==> src/rtl/syndrome_calc_if.sv <==
// Serial codeword input and syndrome result bundle for syndrome_calc.
// The producer of received bits (master) drives the i_* signals; the
// syndrome block (slave) drives the o_* results.
interface syndrome_calc_if #(
  parameter int SYN_W = 10
);
  logic [1:0]       i_code;
  logic             i_start;
  logic             i_bit_valid;
  logic             i_bit;
  logic [SYN_W-1:0] o_S1;
  logic [SYN_W-1:0] o_S3;
  logic [SYN_W-1:0] o_S5;
  logic [SYN_W-1:0] o_S7;
  logic             o_valid;
  logic             o_busy;

  modport master (
    output i_code, i_start, i_bit_valid, i_bit,
    input  o_S1, o_S3, o_S5, o_S7, o_valid, o_busy
  );

  modport slave (
    input  i_code, i_start, i_bit_valid, i_bit,
    output o_S1, o_S3, o_S5, o_S7, o_valid, o_busy
  );
endinterface

==> src/rtl/syndrome_calc.sv <==
// BCH syndrome calculator: accumulates S1, S3, S5, S7 of one serial
// hard-decision codeword by Horner's rule (highest coefficient first).
// Codes: 00 = BCH(63,51) GF(2^6), 01 = BCH(255,239) GF(2^8),
// 10 = BCH(1023,983) GF(2^10). Code 11 is illegal and ignored.
// Field elements are LSB-aligned in SYN_W bits (SYN_W must be >= 10).
module syndrome_calc #(
  parameter int SYN_W = 10,
  parameter int CNT_W = 10
) (
  input  logic             i_clk,
  input  logic             i_rst_n,
  syndrome_calc_if.slave   bus
);

  typedef enum logic [1:0] {
    IDLE = 2'd0,
    ACC  = 2'd1,
    DONE = 2'd2
  } state_t;

  localparam logic [1:0] CODE_63   = 2'b00;
  localparam logic [1:0] CODE_255  = 2'b01;
  localparam logic [1:0] CODE_1023 = 2'b10;

  // Multiply a field element by alpha (= x) in the field chosen by code:
  // shift left, fold the overflowing x^m term back with p(x) - x^m.
  function automatic logic [SYN_W-1:0] mul_alpha(input logic [SYN_W-1:0] v,
                                                 input logic [1:0]       code);
    logic [SYN_W-1:0] r;
    r = '0;
    case (code)
      CODE_63:  r[5:0] = {v[4:0], 1'b0} ^ (v[5] ? 6'h03  : 6'h00);
      CODE_255: r[7:0] = {v[6:0], 1'b0} ^ (v[7] ? 8'h1d  : 8'h00);
      default:  r[9:0] = {v[8:0], 1'b0} ^ (v[9] ? 10'h009 : 10'h000);
    endcase
    return r;
  endfunction

  // Multiply by alpha^pow; pow is a constant at every call site, so this
  // unrolls into a fixed XOR network per field.
  function automatic logic [SYN_W-1:0] mul_alpha_pow(input logic [SYN_W-1:0] v,
                                                     input logic [1:0]       code,
                                                     input int               pow);
    logic [SYN_W-1:0] r;
    r = v;
    for (int k = 0; k < pow; k++) begin
      r = mul_alpha(r, code);
    end
    return r;
  endfunction

  // Counter value of the final coefficient (r_0) for each code: N-1.
  function automatic logic [CNT_W-1:0] last_index(input logic [1:0] code);
    case (code)
      CODE_63:  return CNT_W'(62);
      CODE_255: return CNT_W'(254);
      default:  return CNT_W'(1022);
    endcase
  endfunction

  state_t           state_q, state_d;
  logic [1:0]       code_q;
  logic [CNT_W-1:0] cnt_q;
  logic [SYN_W-1:0] s1_q, s3_q, s5_q, s7_q;
  logic             valid_q, busy_q;

  logic             start_ok;
  logic             accept;
  logic             last_bit;
  logic [SYN_W-1:0] bit_ext;

  // A legal start restarts from any state; the start cycle never takes a bit.
  assign start_ok = bus.i_start && (bus.i_code != 2'b11);
  assign accept   = (state_q == ACC) && bus.i_bit_valid && !start_ok;
  assign last_bit = accept && (cnt_q == last_index(code_q));
  assign bit_ext  = {{(SYN_W-1){1'b0}}, bus.i_bit};

  // State register.
  always_ff @(posedge i_clk or negedge i_rst_n) begin
    if (!i_rst_n) begin
      state_q <= IDLE;
    end else begin
      // NOTE: every clocked register uses <= so all flops sample the same
      // pre-edge values; a blocking = here would create order-dependent races.
      state_q <= state_d;
    end
  end

  // Next-state decode.
  always_comb begin
    // NOTE: the default assignment first means every path drives state_d,
    // so no latch is inferred for the cases that do not change state.
    state_d = state_q;
    unique case (state_q)
      IDLE: if (start_ok) state_d = ACC;
      ACC: begin
        if (start_ok)      state_d = ACC;
        else if (last_bit) state_d = DONE;
      end
      DONE: if (start_ok) state_d = ACC;
      default: state_d = IDLE;
    endcase
  end

  // Syndrome accumulators, bit counter, latched code and status flags.
  always_ff @(posedge i_clk or negedge i_rst_n) begin
    if (!i_rst_n) begin
      code_q  <= 2'b00;
      cnt_q   <= '0;
      s1_q    <= '0;
      s3_q    <= '0;
      s5_q    <= '0;
      s7_q    <= '0;
      valid_q <= 1'b0;
      busy_q  <= 1'b0;
    end else if (start_ok) begin
      code_q  <= bus.i_code;
      cnt_q   <= '0;
      s1_q    <= '0;
      s3_q    <= '0;
      s5_q    <= '0;
      s7_q    <= '0;
      valid_q <= 1'b0;
      busy_q  <= 1'b1;
    end else if (accept) begin
      cnt_q <= cnt_q + 1'b1;
      s1_q  <= mul_alpha_pow(s1_q, code_q, 1) ^ bit_ext;
      s3_q  <= mul_alpha_pow(s3_q, code_q, 3) ^ bit_ext;
      // S5/S7 only exist for the t=4 code; keep them at zero otherwise.
      if (code_q == CODE_1023) begin
        s5_q <= mul_alpha_pow(s5_q, code_q, 5) ^ bit_ext;
        s7_q <= mul_alpha_pow(s7_q, code_q, 7) ^ bit_ext;
      end else begin
        s5_q <= '0;
        s7_q <= '0;
      end
      if (last_bit) begin
        valid_q <= 1'b1;
        busy_q  <= 1'b0;
      end
    end
  end

  assign bus.o_S1    = s1_q;
  assign bus.o_S3    = s3_q;
  assign bus.o_S5    = s5_q;
  assign bus.o_S7    = s7_q;
  assign bus.o_valid = valid_q;
  assign bus.o_busy  = busy_q;

endmodule

==> src/flat_wrapper.sv <==
// flat-port wrapper written by rule: the top's interface ports become plain ports
module syndrome_calc_flat 
#(
  parameter int SYN_W = 10,
  parameter int CNT_W = 10
)
  (i_clk, i_rst_n, bus_i_code, bus_i_start, bus_i_bit_valid, bus_i_bit, bus_o_S1, bus_o_S3, bus_o_S5, bus_o_S7, bus_o_valid, bus_o_busy);
  syndrome_calc_if #(.SYN_W(SYN_W)) bus_i ();
  input  logic i_clk;
  input  logic i_rst_n;
  input wire logic [$bits(bus_i.i_code)-1:0] bus_i_code;
  input wire logic [$bits(bus_i.i_start)-1:0] bus_i_start;
  input wire logic [$bits(bus_i.i_bit_valid)-1:0] bus_i_bit_valid;
  input wire logic [$bits(bus_i.i_bit)-1:0] bus_i_bit;
  output wire logic [$bits(bus_i.o_S1)-1:0] bus_o_S1;
  output wire logic [$bits(bus_i.o_S3)-1:0] bus_o_S3;
  output wire logic [$bits(bus_i.o_S5)-1:0] bus_o_S5;
  output wire logic [$bits(bus_i.o_S7)-1:0] bus_o_S7;
  output wire logic [$bits(bus_i.o_valid)-1:0] bus_o_valid;
  output wire logic [$bits(bus_i.o_busy)-1:0] bus_o_busy;
  assign bus_i.i_code = bus_i_code;
  assign bus_i.i_start = bus_i_start;
  assign bus_i.i_bit_valid = bus_i_bit_valid;
  assign bus_i.i_bit = bus_i_bit;
  assign bus_o_S1 = bus_i.o_S1;
  assign bus_o_S3 = bus_i.o_S3;
  assign bus_o_S5 = bus_i.o_S5;
  assign bus_o_S7 = bus_i.o_S7;
  assign bus_o_valid = bus_i.o_valid;
  assign bus_o_busy = bus_i.o_busy;
  syndrome_calc #(.SYN_W(SYN_W), .CNT_W(CNT_W)) u_core (.i_clk(i_clk), .i_rst_n(i_rst_n), .bus(bus_i));
endmodule
==> config.mk <==
export PLATFORM = ihp-sg13g2
export DESIGN_NAME = syndrome_calc_flat
export DESIGN_NICKNAME = d
export VERILOG_FILES = /design/src/rtl/syndrome_calc_if.sv /design/src/rtl/syndrome_calc.sv /design/src/flat_wrapper.sv
export SDC_FILE = /design/constraint.sdc
export NUM_CORES = 1
export LEC_CHECK = 0
export BUFFER_PORTS_ARGS = -buffer_cell sg13g2_buf_2
export CAP_MARGIN = 40
export CORE_AREA = 24 24 142 145
export CTS_CLUSTER_SIZE = 6
export DETAILED_ROUTE_END_ITERATION = 8
export DIE_AREA = 0 0 166 169
export PLACE_DENSITY = 0.7
export SYNTH_ARGS = -nofsm -noshare
export SYNTH_HDL_FRONTEND = slang
export SYNTH_SLANG_ARGS = --single-unit
==> constraint.sdc <==
create_clock -name i_clk -period 1.3 [get_ports i_clk]
set_input_delay 0.26 -clock i_clk [delete_from_list [all_inputs] [get_ports i_clk]]
set_output_delay 0.26 -clock i_clk [all_outputs]
set_load 0.005 [all_outputs]
==> results of run 1 <==
[cells in the mapped netlist, drive strengths merged, types with 4 or more instances]
cell    instances
a221oi          6
nand4           5
nor2           34
o21ai          24
mux2           11
nor2b           6
and2            6
nand2b          6
buf            19
dfrbpq         56
a22oi           7
inv            16
xor2            4
nor3            5
a21oi          32
nand3          18
nand3b          6
xnor2          18
nand2          32
[cell families (layout without fill, tap and decap cells)]
logic type,after synthesis,count (layout)
buffers and inverters,35,119
AO/OA/AOI/OAI,70,70
flip-flops,56,56
XOR/XNOR,22,22
AND/OR/NAND/NOR,130,130
multiplexers,11,11
[worst reg2reg max path, stage by stage (launching register included)]
cell,delay (ps)
dfrbpq_1,190
buf_2,120
nand2b_2,200
nor2_2,110
buf_1,180
nand3b_1,130
a21oi_1,90
[path summary, 6_finish.rpt]
check	from	end	slack, ps	cells past startpoint
max	u_core.code_q[0]	u_core.bus.o_S7[7]	160	6
min	bus_i_code[1]	u_core.code_q[1]	240	3
max reg2reg	u_core.code_q[0]	u_core.bus.o_S7[7]	160	6
min reg2reg	u_core.code_q[0]	u_core.code_q[0]	300	2
max in group asynchronous	i_rst_n	u_core.cnt_q[9]	650	3
min in group asynchronous	i_rst_n	u_core.bus.o_S1[0]	260	1
[timing repair]
item                                    CTS  global route
endpoints found under the setup margin    0             2
hold buffers                              0             0
setup buffers                             0             2
[cell type report]
class | count | share of cell area (%)
clock buffer | 9 | 2.12
inverter | 16 | 1.41
multi-input combinational | 233 | 38.6
sequential | 56 | 44.5
timing repair buffer | 94 | 13.4
[layout by cell type, fill, tap and decap left out]
master and count:
mux2_1 8, nand2b_1 5, or4_1 2, nand2_1 30, nor2b_1 3, a21oi_1 32
buf_4 10, buf_2 56, nor3_1 5, nor4_2 1, a22oi_1 7, buf_1 35
nor2b_2 3, or3_1 2, nand2_2 2, nand3b_1 6, a21o_1 1, nor2_2 1
nand3_1 18, o21ai_1 24, or2_2 1, and4_1 3, nand4_1 5, nor4_1 2
nand2b_2 1, xnor2_1 18, inv_1 16, and2_1 6, or2_1 1, xor2_1 4
a221oi_1 6, nor2_1 33, buf_8 2, dfrbpq_1 56, mux2_2 3
[routing by layer]
layer / GRT usage [%] / vias to the layer above / wire, microns
Metal5: 0 / - / 36
Metal4: 0 / 5 / 367
Metal3: 9.24 / 73 / 5330
Metal2: 12.7 / 1222 / 5420
Metal1: - / 1325 / -
[state kept, by name, summed over array words and instances, names as in the netlist]
signal,count
u_core.bus.o_S5,10
u_core.state_q,2
u_core.bus.o_S3,10
u_core.cnt_q,10
u_core.bus.o_valid,1
u_core.code_q,2
u_core.bus.o_S1,10
u_core.bus.o_busy,1
u_core.bus.o_S7,10
[power groups by stage]
stage                     Combinational (uW)  Sequential, uW  Clock (uW)
after floorplan                          259            2480           0
after global placement                   386            2490           0
after detailed placement                 392            2490           0
after CTS                                394            2460         632
after global routing                     440            2470         692
final                                    396            2460         614
[through the flow]
stage                     utilization (%)  hold slack [ps]
final                                44.7              240
after global routing                 44.7              221
after CTS                            44.6              221
after detailed placement             43.6              283
after global placement               43.6              273
after floorplan                         -              278
==> results.toml, run 1 <==
[placed_design]
dp_hpwl_mm = 8.67
place_ws_ps = 53.7
port_buffers = 48
globalplace.congestion = 0.500
place_area_sq_um = 6010
placed_cells = 397

[logic_synthesis]
synthCells = 324
synth_top_flop_cell = "dfrbpq_1"
synth_top_area_cell = "dfrbpq_1"
synthTopCellsByArea = "dfrbpq_1 (50%), a21oi_1 (5.3%), xnor2_1 (4.8%), nor2_1 (4.4%), nand2_1 (4.0%)"
syn-num-nets = 331
ys_seq_area_share_pct = 50.4
yosysTopAreaCellShare_pct = 50.4
syn-cell-area_sq_um = 5450
synth.avg_cell_area_sq_um = 16.8
synth-seq-cells = 56
muxShareOfSynthArea_pct = 3.76
synth_xor_area_share_pct = 5.86
synth_simple_gate_area_share_pct = 21.5
ys.warnings.count = 1
synth_comb_area_leader = "simple AND/OR/NAND/NOR gates"
ys_types = 35
synth_compound_area_share_pct = 12.5

[die]
rows = 31
taps = 0
dieArea_sq_um = 28100
design.core.area_sq_um = 13800
fp.dieH_microns = 169
die_w_microns = 166
ioPinCount = 49
start_util_pct = 39.5

[timing]
drv_fanout = 0
fin_tns_setup_ps = 0
setup_viol = 0
skew_ps = 5.46
finalHoldViolations = 0
slew_viol_final = 0
finalCritPeriodShare_pct = 87.4
max_freq_ghz = 0.880
grt_setup_unrepaired = "false"
setup_slack_ps = 164
worst_pin_slew_ps = 306
max_slew_margin_pct = 87.8
period_minus_slack_ps = 1140

[cells_and_area]
diodes = 0
stdcell_area_sq_um = 6160
final_layout_size_suffix_gt1_share_pct = 19.6
instances_no_fill = 408
multi_input_area_sq_um = 2380
area_delta_synth_final_pct = 13.1
fillers = 847
regArea_sq_um = 2740
final_nets = 417

[worst_setup_path]
worst-path-max-fanout = 8
critical-path-top-delay-family = "simple AND/OR/NAND/NOR gates"
worst_setup_path_start_kind = "flip-flop"
critPathMaxStageDelay_ps = 200
required_ps = 1410
path_class = "reg -> reg"
crit_chain = "buf_2 > nand2b_2 > nor2_2 > buf_1 > nand3b_1 > a21oi_1"
cp.arrival_ps = 1250
cp_slowest_cell = "nand2b_2"
crit_buf_inv = 2
critPathCaptureType = "flip-flop"

[pwr]
seqPwrFrac_pct = 70.9
p_int_uw = 2840
power_density_nw_per_um2 = 563
switching_share_pct = 18.3
p_comb_share_pct = 11.4
ir_drop_v = 0.00747
switchingPower_uw = 634
power_uw = 3470
clkPwrFrac_pct = 17.7
leakagePower_uw = 0.500

[clocking]
cts.htree.levels = 3
cts-root-buf = "buf_4"
clk_pin_slew_worst_paths_ps = 50
worstSkewPairLatency_ps = 240
cts_buffer_depth = 2
cts_resized = 0
cts_tree = "done"
cts-buffers-inserted = 9
cts.sinks = 56

[grt]
track_usage_pct = 5.40
grt_overflow = 0
antenna_found_initial = 0
grt_pass1_wl_mm = 17.5
first_global_vias = 2681
grt_start_max_net_pins = 9

[routing]
drcViolationCount = 0
via_per_inst = 6.43
routed_wl_mm = 11.2
vias = 2625
first_pass_iters = 4
first_iter_violations = 129
wire_per_inst_microns = 27.3
postRouteAntennaNets = 0

[worst_hold_path]
worst_hold_path_type = "in -> reg"

[job]
drv_cap = 0

[status]
status = "finished clean"
No activity file was read; power rests on OpenSTA's default activity.
==> inputs of run 2 (changes only) <==
--- a/config.mk
+++ b/config.mk
@@ -8,10 +8,12 @@
 export BUFFER_PORTS_ARGS = -buffer_cell sg13g2_buf_2
 export CAP_MARGIN = 40
 export CORE_AREA = 24 24 142 145
+export CTS_CLUSTER_DIAMETER = 120
 export CTS_CLUSTER_SIZE = 6
 export DETAILED_ROUTE_END_ITERATION = 8
 export DIE_AREA = 0 0 166 169
 export PLACE_DENSITY = 0.7
+export SETUP_SLACK_MARGIN = 0.4
 export SYNTH_ARGS = -nofsm -noshare
 export SYNTH_HDL_FRONTEND = slang
 export SYNTH_SLANG_ARGS = --single-unit
==> run 2 against run 1 <==
Effect of this change:
- sequential cell count unchanged
- cell count increased by 7.6%
- sequential power about the same
- critical endpoint is now u_core.bus.o_busy
- via count increased by 2.8%
- first-iteration DRC count increased by 14%
- largest power group unchanged
==> results.toml, run 2 (synthesized netlist as in run 1, its figures left out) <==
[worst_setup_path]
critical-path-top-delay-family = "simple AND/OR/NAND/NOR gates"
crit_chain = "and4_1 > nand3_1 > or4_1 > a21o_1"
critPathMaxStageDelay_ps = 260
cp.arrival_ps = 1120
crit_path_start = "u_core.cnt_q[3]"
critPathCaptureType = "flip-flop"
crit_buf_inv = 0
worst_setup_path_start_kind = "flip-flop"
required_ps = 1430
worst-path-max-fanout = 4
path_class = "reg -> reg"
r2r_start = "u_core.cnt_q[3]"
cp_slowest_cell = "or4_1"

[routing]
wire_per_inst_microns = 26.9
vias = 2699
first_iter_violations = 147
drcViolationCount = 0
postRouteAntennaNets = 0
via_per_inst = 6.15
first_pass_iters = 4
routed_wl_mm = 11.8

[timing]
worst_pin_slew_ps = 233
grt_setup_unrepaired = "true"
setup_slack_ps = 305
slew_viol_final = 0
max_slew_margin_pct = 90.7
skew_ps = 8.63
finalCritPeriodShare_pct = 76.6
period_minus_slack_ps = 995
finalHoldViolations = 0
setup_viol = 0
drv_fanout = 0
fin_tns_setup_ps = 0
max_freq_ghz = 1.00
whs_ps = 233

[die]
taps = 0
start_util_pct = 39.5
fp.dieH_microns = 169
ioPinCount = 49
dieArea_sq_um = 28100
design.core.area_sq_um = 13800
rows = 31
die_w_microns = 166

[placed_design]
globalplace.congestion = 0.489
dp_hpwl_mm = 8.63
place_area_sq_um = 5990
placed_cells = 394
place_ws_ps = 69.7
port_buffers = 48

[clocking]
cts_buffer_depth = 2
cts.sinks = 56
cts-buffers-inserted = 9
cts-root-buf = "buf_4"
worstSkewPairLatency_ps = 240
clk_pin_slew_worst_paths_ps = 50
cts_tree = "done"
cts.htree.levels = 3

[worst_hold_path]
hp-start = "bus_i_code[0]"
worst_hold_path_type = "in -> reg"

[cells_and_area]
mostFrequentLayoutCell = "buf_2"
final_nets = 442
final_layout_size_suffix_gt1_share_pct = 33.5
instances_no_fill = 439
area_delta_synth_final_pct = 26.0
fillers = 787
final_cell_mix = "buf_2 (61), buf_1 (45), dfrbpq_1 (38)"
diodes = 0
stdcell_area_sq_um = 6870

[grt]
grt_start_max_net_pins = 9
grt_pass1_wl_mm = 18.0
first_global_vias = 2700
antenna_found_initial = 0
grt_overflow = 0
track_usage_pct = 5.56

[job]
drv_cap = 0

[status]
status = "finished clean"

[pwr]
ir_drop_v = 0.0169
leakagePower_uw = 0.475
power_density_nw_per_um2 = 533
==> run 2: cell count changes in the layout (fill, tap and decap cells not counted), sizes merged <==
cell	delta
buf	+31
==> run 2: worst paths after layout <==
kind                       slack [ps]                 end  cells after the start
max in group asynchronous         650    u_core.code_q[0]                      3
setup / recovery                  300   u_core.bus.o_busy                      4
hold / removal                    230    u_core.code_q[0]                      3
setup reg to reg                  300   u_core.bus.o_busy                      4
min in group asynchronous         260  u_core.bus.o_S3[6]                      1
hold reg to reg                   290  u_core.bus.o_valid                      2
==> run 2: worst reg2reg max path, delay by kind of cell (launching register included) <==
family / cells / stage delay [ps]
AOI/OAI and AO/OA: 1 / 130
DFF: 1 / 220
and+or+nand+nor: 3 / 550
==> run 2: final cells by class <==
type / count / area [sq um] / share of cell area [%]
multi-input combinational: 233 / 2520 / 36.7
sequential: 56 / 2780 / 40.4
timing repair buffer: 119 / 1310 / 19.1
inverter: 16 / 87.1 / 1.27
clock buffer: 15 / 174 / 2.54
==> run 2: power by group <==
part	switching [uW]	internal [uW]
logic	247	254
registers	62.6	2410
clock network	376	307
==> run 2: routing by layer <==
metal	wire length, microns	up-vias	global-route usage (%)
Metal5	26	-	0
Metal4	614	2	0.112
Metal3	4910	94	8.54
Metal2	6260	1206	14.3
Metal1	-	1397	-
==> run 2: stage by stage <==
| stage | total power, uW | util [%] |
|---|---|---|
| 2_1_floorplan | 2750 | - |
| 3_3_place_gp | 2870 | 43.4 |
| 3_5_place_dp | 2880 | 43.4 |
| 6_report | 3660 | 49.8 |
| 4_1_cts | 3610 | 47.3 |
| 5_1_grt | 3790 | 49.8 |
==> run 2: timing repair <==
item / CTS / global route
endpoints found under the setup margin: 55 / 66
pin swaps: 22 / 33
gates resized for setup: 44 / 50
hold buffers: 0 / 0
setup buffers: 22 / 8
==> inputs of run 3 (changes only) <==
--- a/config.mk
+++ b/config.mk
@@ -12,7 +12,7 @@
 export CTS_CLUSTER_SIZE = 6
 export DETAILED_ROUTE_END_ITERATION = 8
 export DIE_AREA = 0 0 166 169
-export PLACE_DENSITY = 0.7
+export PLACE_DENSITY = 0.72
 export SETUP_SLACK_MARGIN = 0.4
 export SYNTH_ARGS = -nofsm -noshare
 export SYNTH_HDL_FRONTEND = slang
==> constraint.sdc (replaced) <==
create_clock -name i_clk -period 0.8 [get_ports i_clk]
set_input_delay 0.16 -clock i_clk [delete_from_list [all_inputs] [get_ports i_clk]]
set_output_delay 0.16 -clock i_clk [all_outputs]
set_load 0.005 [all_outputs]
==> run 3 against run 2 <==
Effect of this change:
- the flow now finishes with violations (negative setup slack)
- combinational power up 130%
- sequential cell count is the same
- core utilization grew 9.7 points
- highest routed layer unchanged
==> results.toml, run 3 (synthesized netlist as in run 1, its figures left out) <==
[die]
taps = 0
ioPinCount = 49
dieArea_sq_um = 28100
design.core.area_sq_um = 13800
start_util_pct = 39.5
rows = 31
die_w_microns = 166
fp.dieH_microns = 169

[routing]
postRouteAntennaNets = 0
via_per_inst = 5.84
first_iter_violations = 147
routed_wl_mm = 13.7
vias = 3056
wire_per_inst_microns = 26.3
routed-wl-metal3_mm = 5.43
first_pass_iters = 5
wl_metal2_mm = 7.81
drcViolationCount = 0
route.metal4.wl_microns = 505

[placed_design]
globalplace.congestion = 0.479
place_ws_ps = -242
dp_hpwl_mm = 9.35
port_buffers = 48

[status]
violations = "negative setup slack"
status = "complete, but fails checks"

[clocking]
cts_tree = "done"
hold_buffers = 0
cts.sinks = 56
worstSkewPairLatency_ps = 230
cts-buffers-inserted = 9
cts.htree.levels = 3
clk_pin_slew_worst_paths_ps = 50
cts_buffer_depth = 2
cts-root-buf = "buf_4"

[timing]
grt_setup_unrepaired = "true"
whs_ps = 157
period_minus_slack_ps = 1100
max_slew_margin_pct = 93.2
setup_slack_ps = -299
skew_ps = 4.15
finalCritPeriodShare_pct = 137
worst_pin_slew_ps = 170
max_freq_ghz = 0.910
setup_viol = 54
slew_viol_final = 0
drv_fanout = 0
finalHoldViolations = 0

[worst_setup_path]
worst_setup_path_start_kind = "flip-flop"
worst-path-max-fanout = 3
path_class = "reg -> reg"
critPathCaptureType = "flip-flop"
required_ps = 920
cp.arrival_ps = 1220

[pwr]
leakagePower_uw = 0.425
power_density_nw_per_um2 = 774
ir_drop_v = 0.0110

[grt]
track_usage_pct = 6.30
first_global_vias = 3112
grt_pass1_wl_mm = 20.6
grt_start_max_net_pins = 9
antenna_found_initial = 0
grt_overflow = 0

[cells_and_area]
final_nets = 525
area_delta_synth_final_pct = 50.5
final_cell_mix = "buf_1 (104), buf_8 (49), buf_2 (46), dfrbpq_2 (46)"
final_layout_size_suffix_gt1_share_pct = 38.8
diodes = 0
mostFrequentLayoutCell = "buf_1"

[worst_hold_path]
worst_hold_path_type = "in -> async"

[job]
drv_cap = 0
run 3: cell count changes in the layout (fill, tap and decap cells not counted), moves of 3 or more:
cell | previous run | this run
buf_1 | 45 | 104
buf_8 | 15 | 49
dfrbpq_1 | 38 | 10
dfrbpq_2 | 18 | 46
buf_2 | 61 | 46
buf_16 | 2 | 5
buf_4 | 11 | 14
run 3: layout make-up:
class                   instances  area (sq um)
flip-flops and latches         56          2830
multi-input cells             233          2530
fillers                       704          5580
clock buffers                  16           181
repair buffers                202          2580
inverters                      16          87.1
run 3: through the flow:
| step | utilization [%] | TNS, ps | total power, uW | std cells | area, sq um |
|---|---|---|---|---|---|
| 2_1_floorplan | - | -1720 | 4560 | 324 | 5760 |
| 3_3_place_gp | 48.5 | -7720 | 4850 | 449 | 6680 |
| 3_5_place_dp | 48.5 | -8230 | 4870 | 449 | 6680 |
| 4_1_cts | 57.3 | -6770 | 6240 | 514 | 7890 |
| 5_1_grt | 59.5 | -11190 | 6550 | 523 | 8200 |
| 6_report | 59.5 | -8140 | 6350 | 523 | 8200 |
run 3: repair_timing:
action | CTS | global route
resized for setup | 103 | 27
pin swaps | 31 | 21
setup endpoints to repair | 126 | 98
setup buffers | 49 | 9
run 3: worst paths after layout:
kind	startpoint	endpoint	slack (ps)	depth (start not counted)
hold reg to reg	u_core.bus.o_valid	u_core.bus.o_valid	310	2
setup / recovery	u_core.cnt_q[4]	u_core.bus.o_busy	-300	4
setup reg to reg	u_core.cnt_q[4]	u_core.bus.o_busy	-300	4
hold / removal	i_rst_n	u_core.bus.o_S3[0]	160	1
max in group asynchronous	i_rst_n	u_core.bus.o_S7[9]	420	3
min in group i_clk	bus_i_code[1]	u_core.code_q[1]	200	4
run 3: critical path, cell delays in order (launching register included):
cell,delay [ps]
dfrbpq_2,200
and4_1,220
nand3_1,160
or4_1,280
a21o_1,130
run 3: power by group:
| part | internal [uW] | total [uW] | switching, uW |
|---|---|---|---|
| clock | 514 | 1150 | 637 |
| combinational | 668 | 1170 | 500 |
| sequential | 3940 | 4030 | 92.8 |
| total | 5120 | 6350 | 1230 |
run 3: layer usage:
metal	GRT usage [%]	share of wire [%]
Metal3	9.11	39
Metal2	17.1	57
Metal5	0	0.022
Metal4	0	3.7
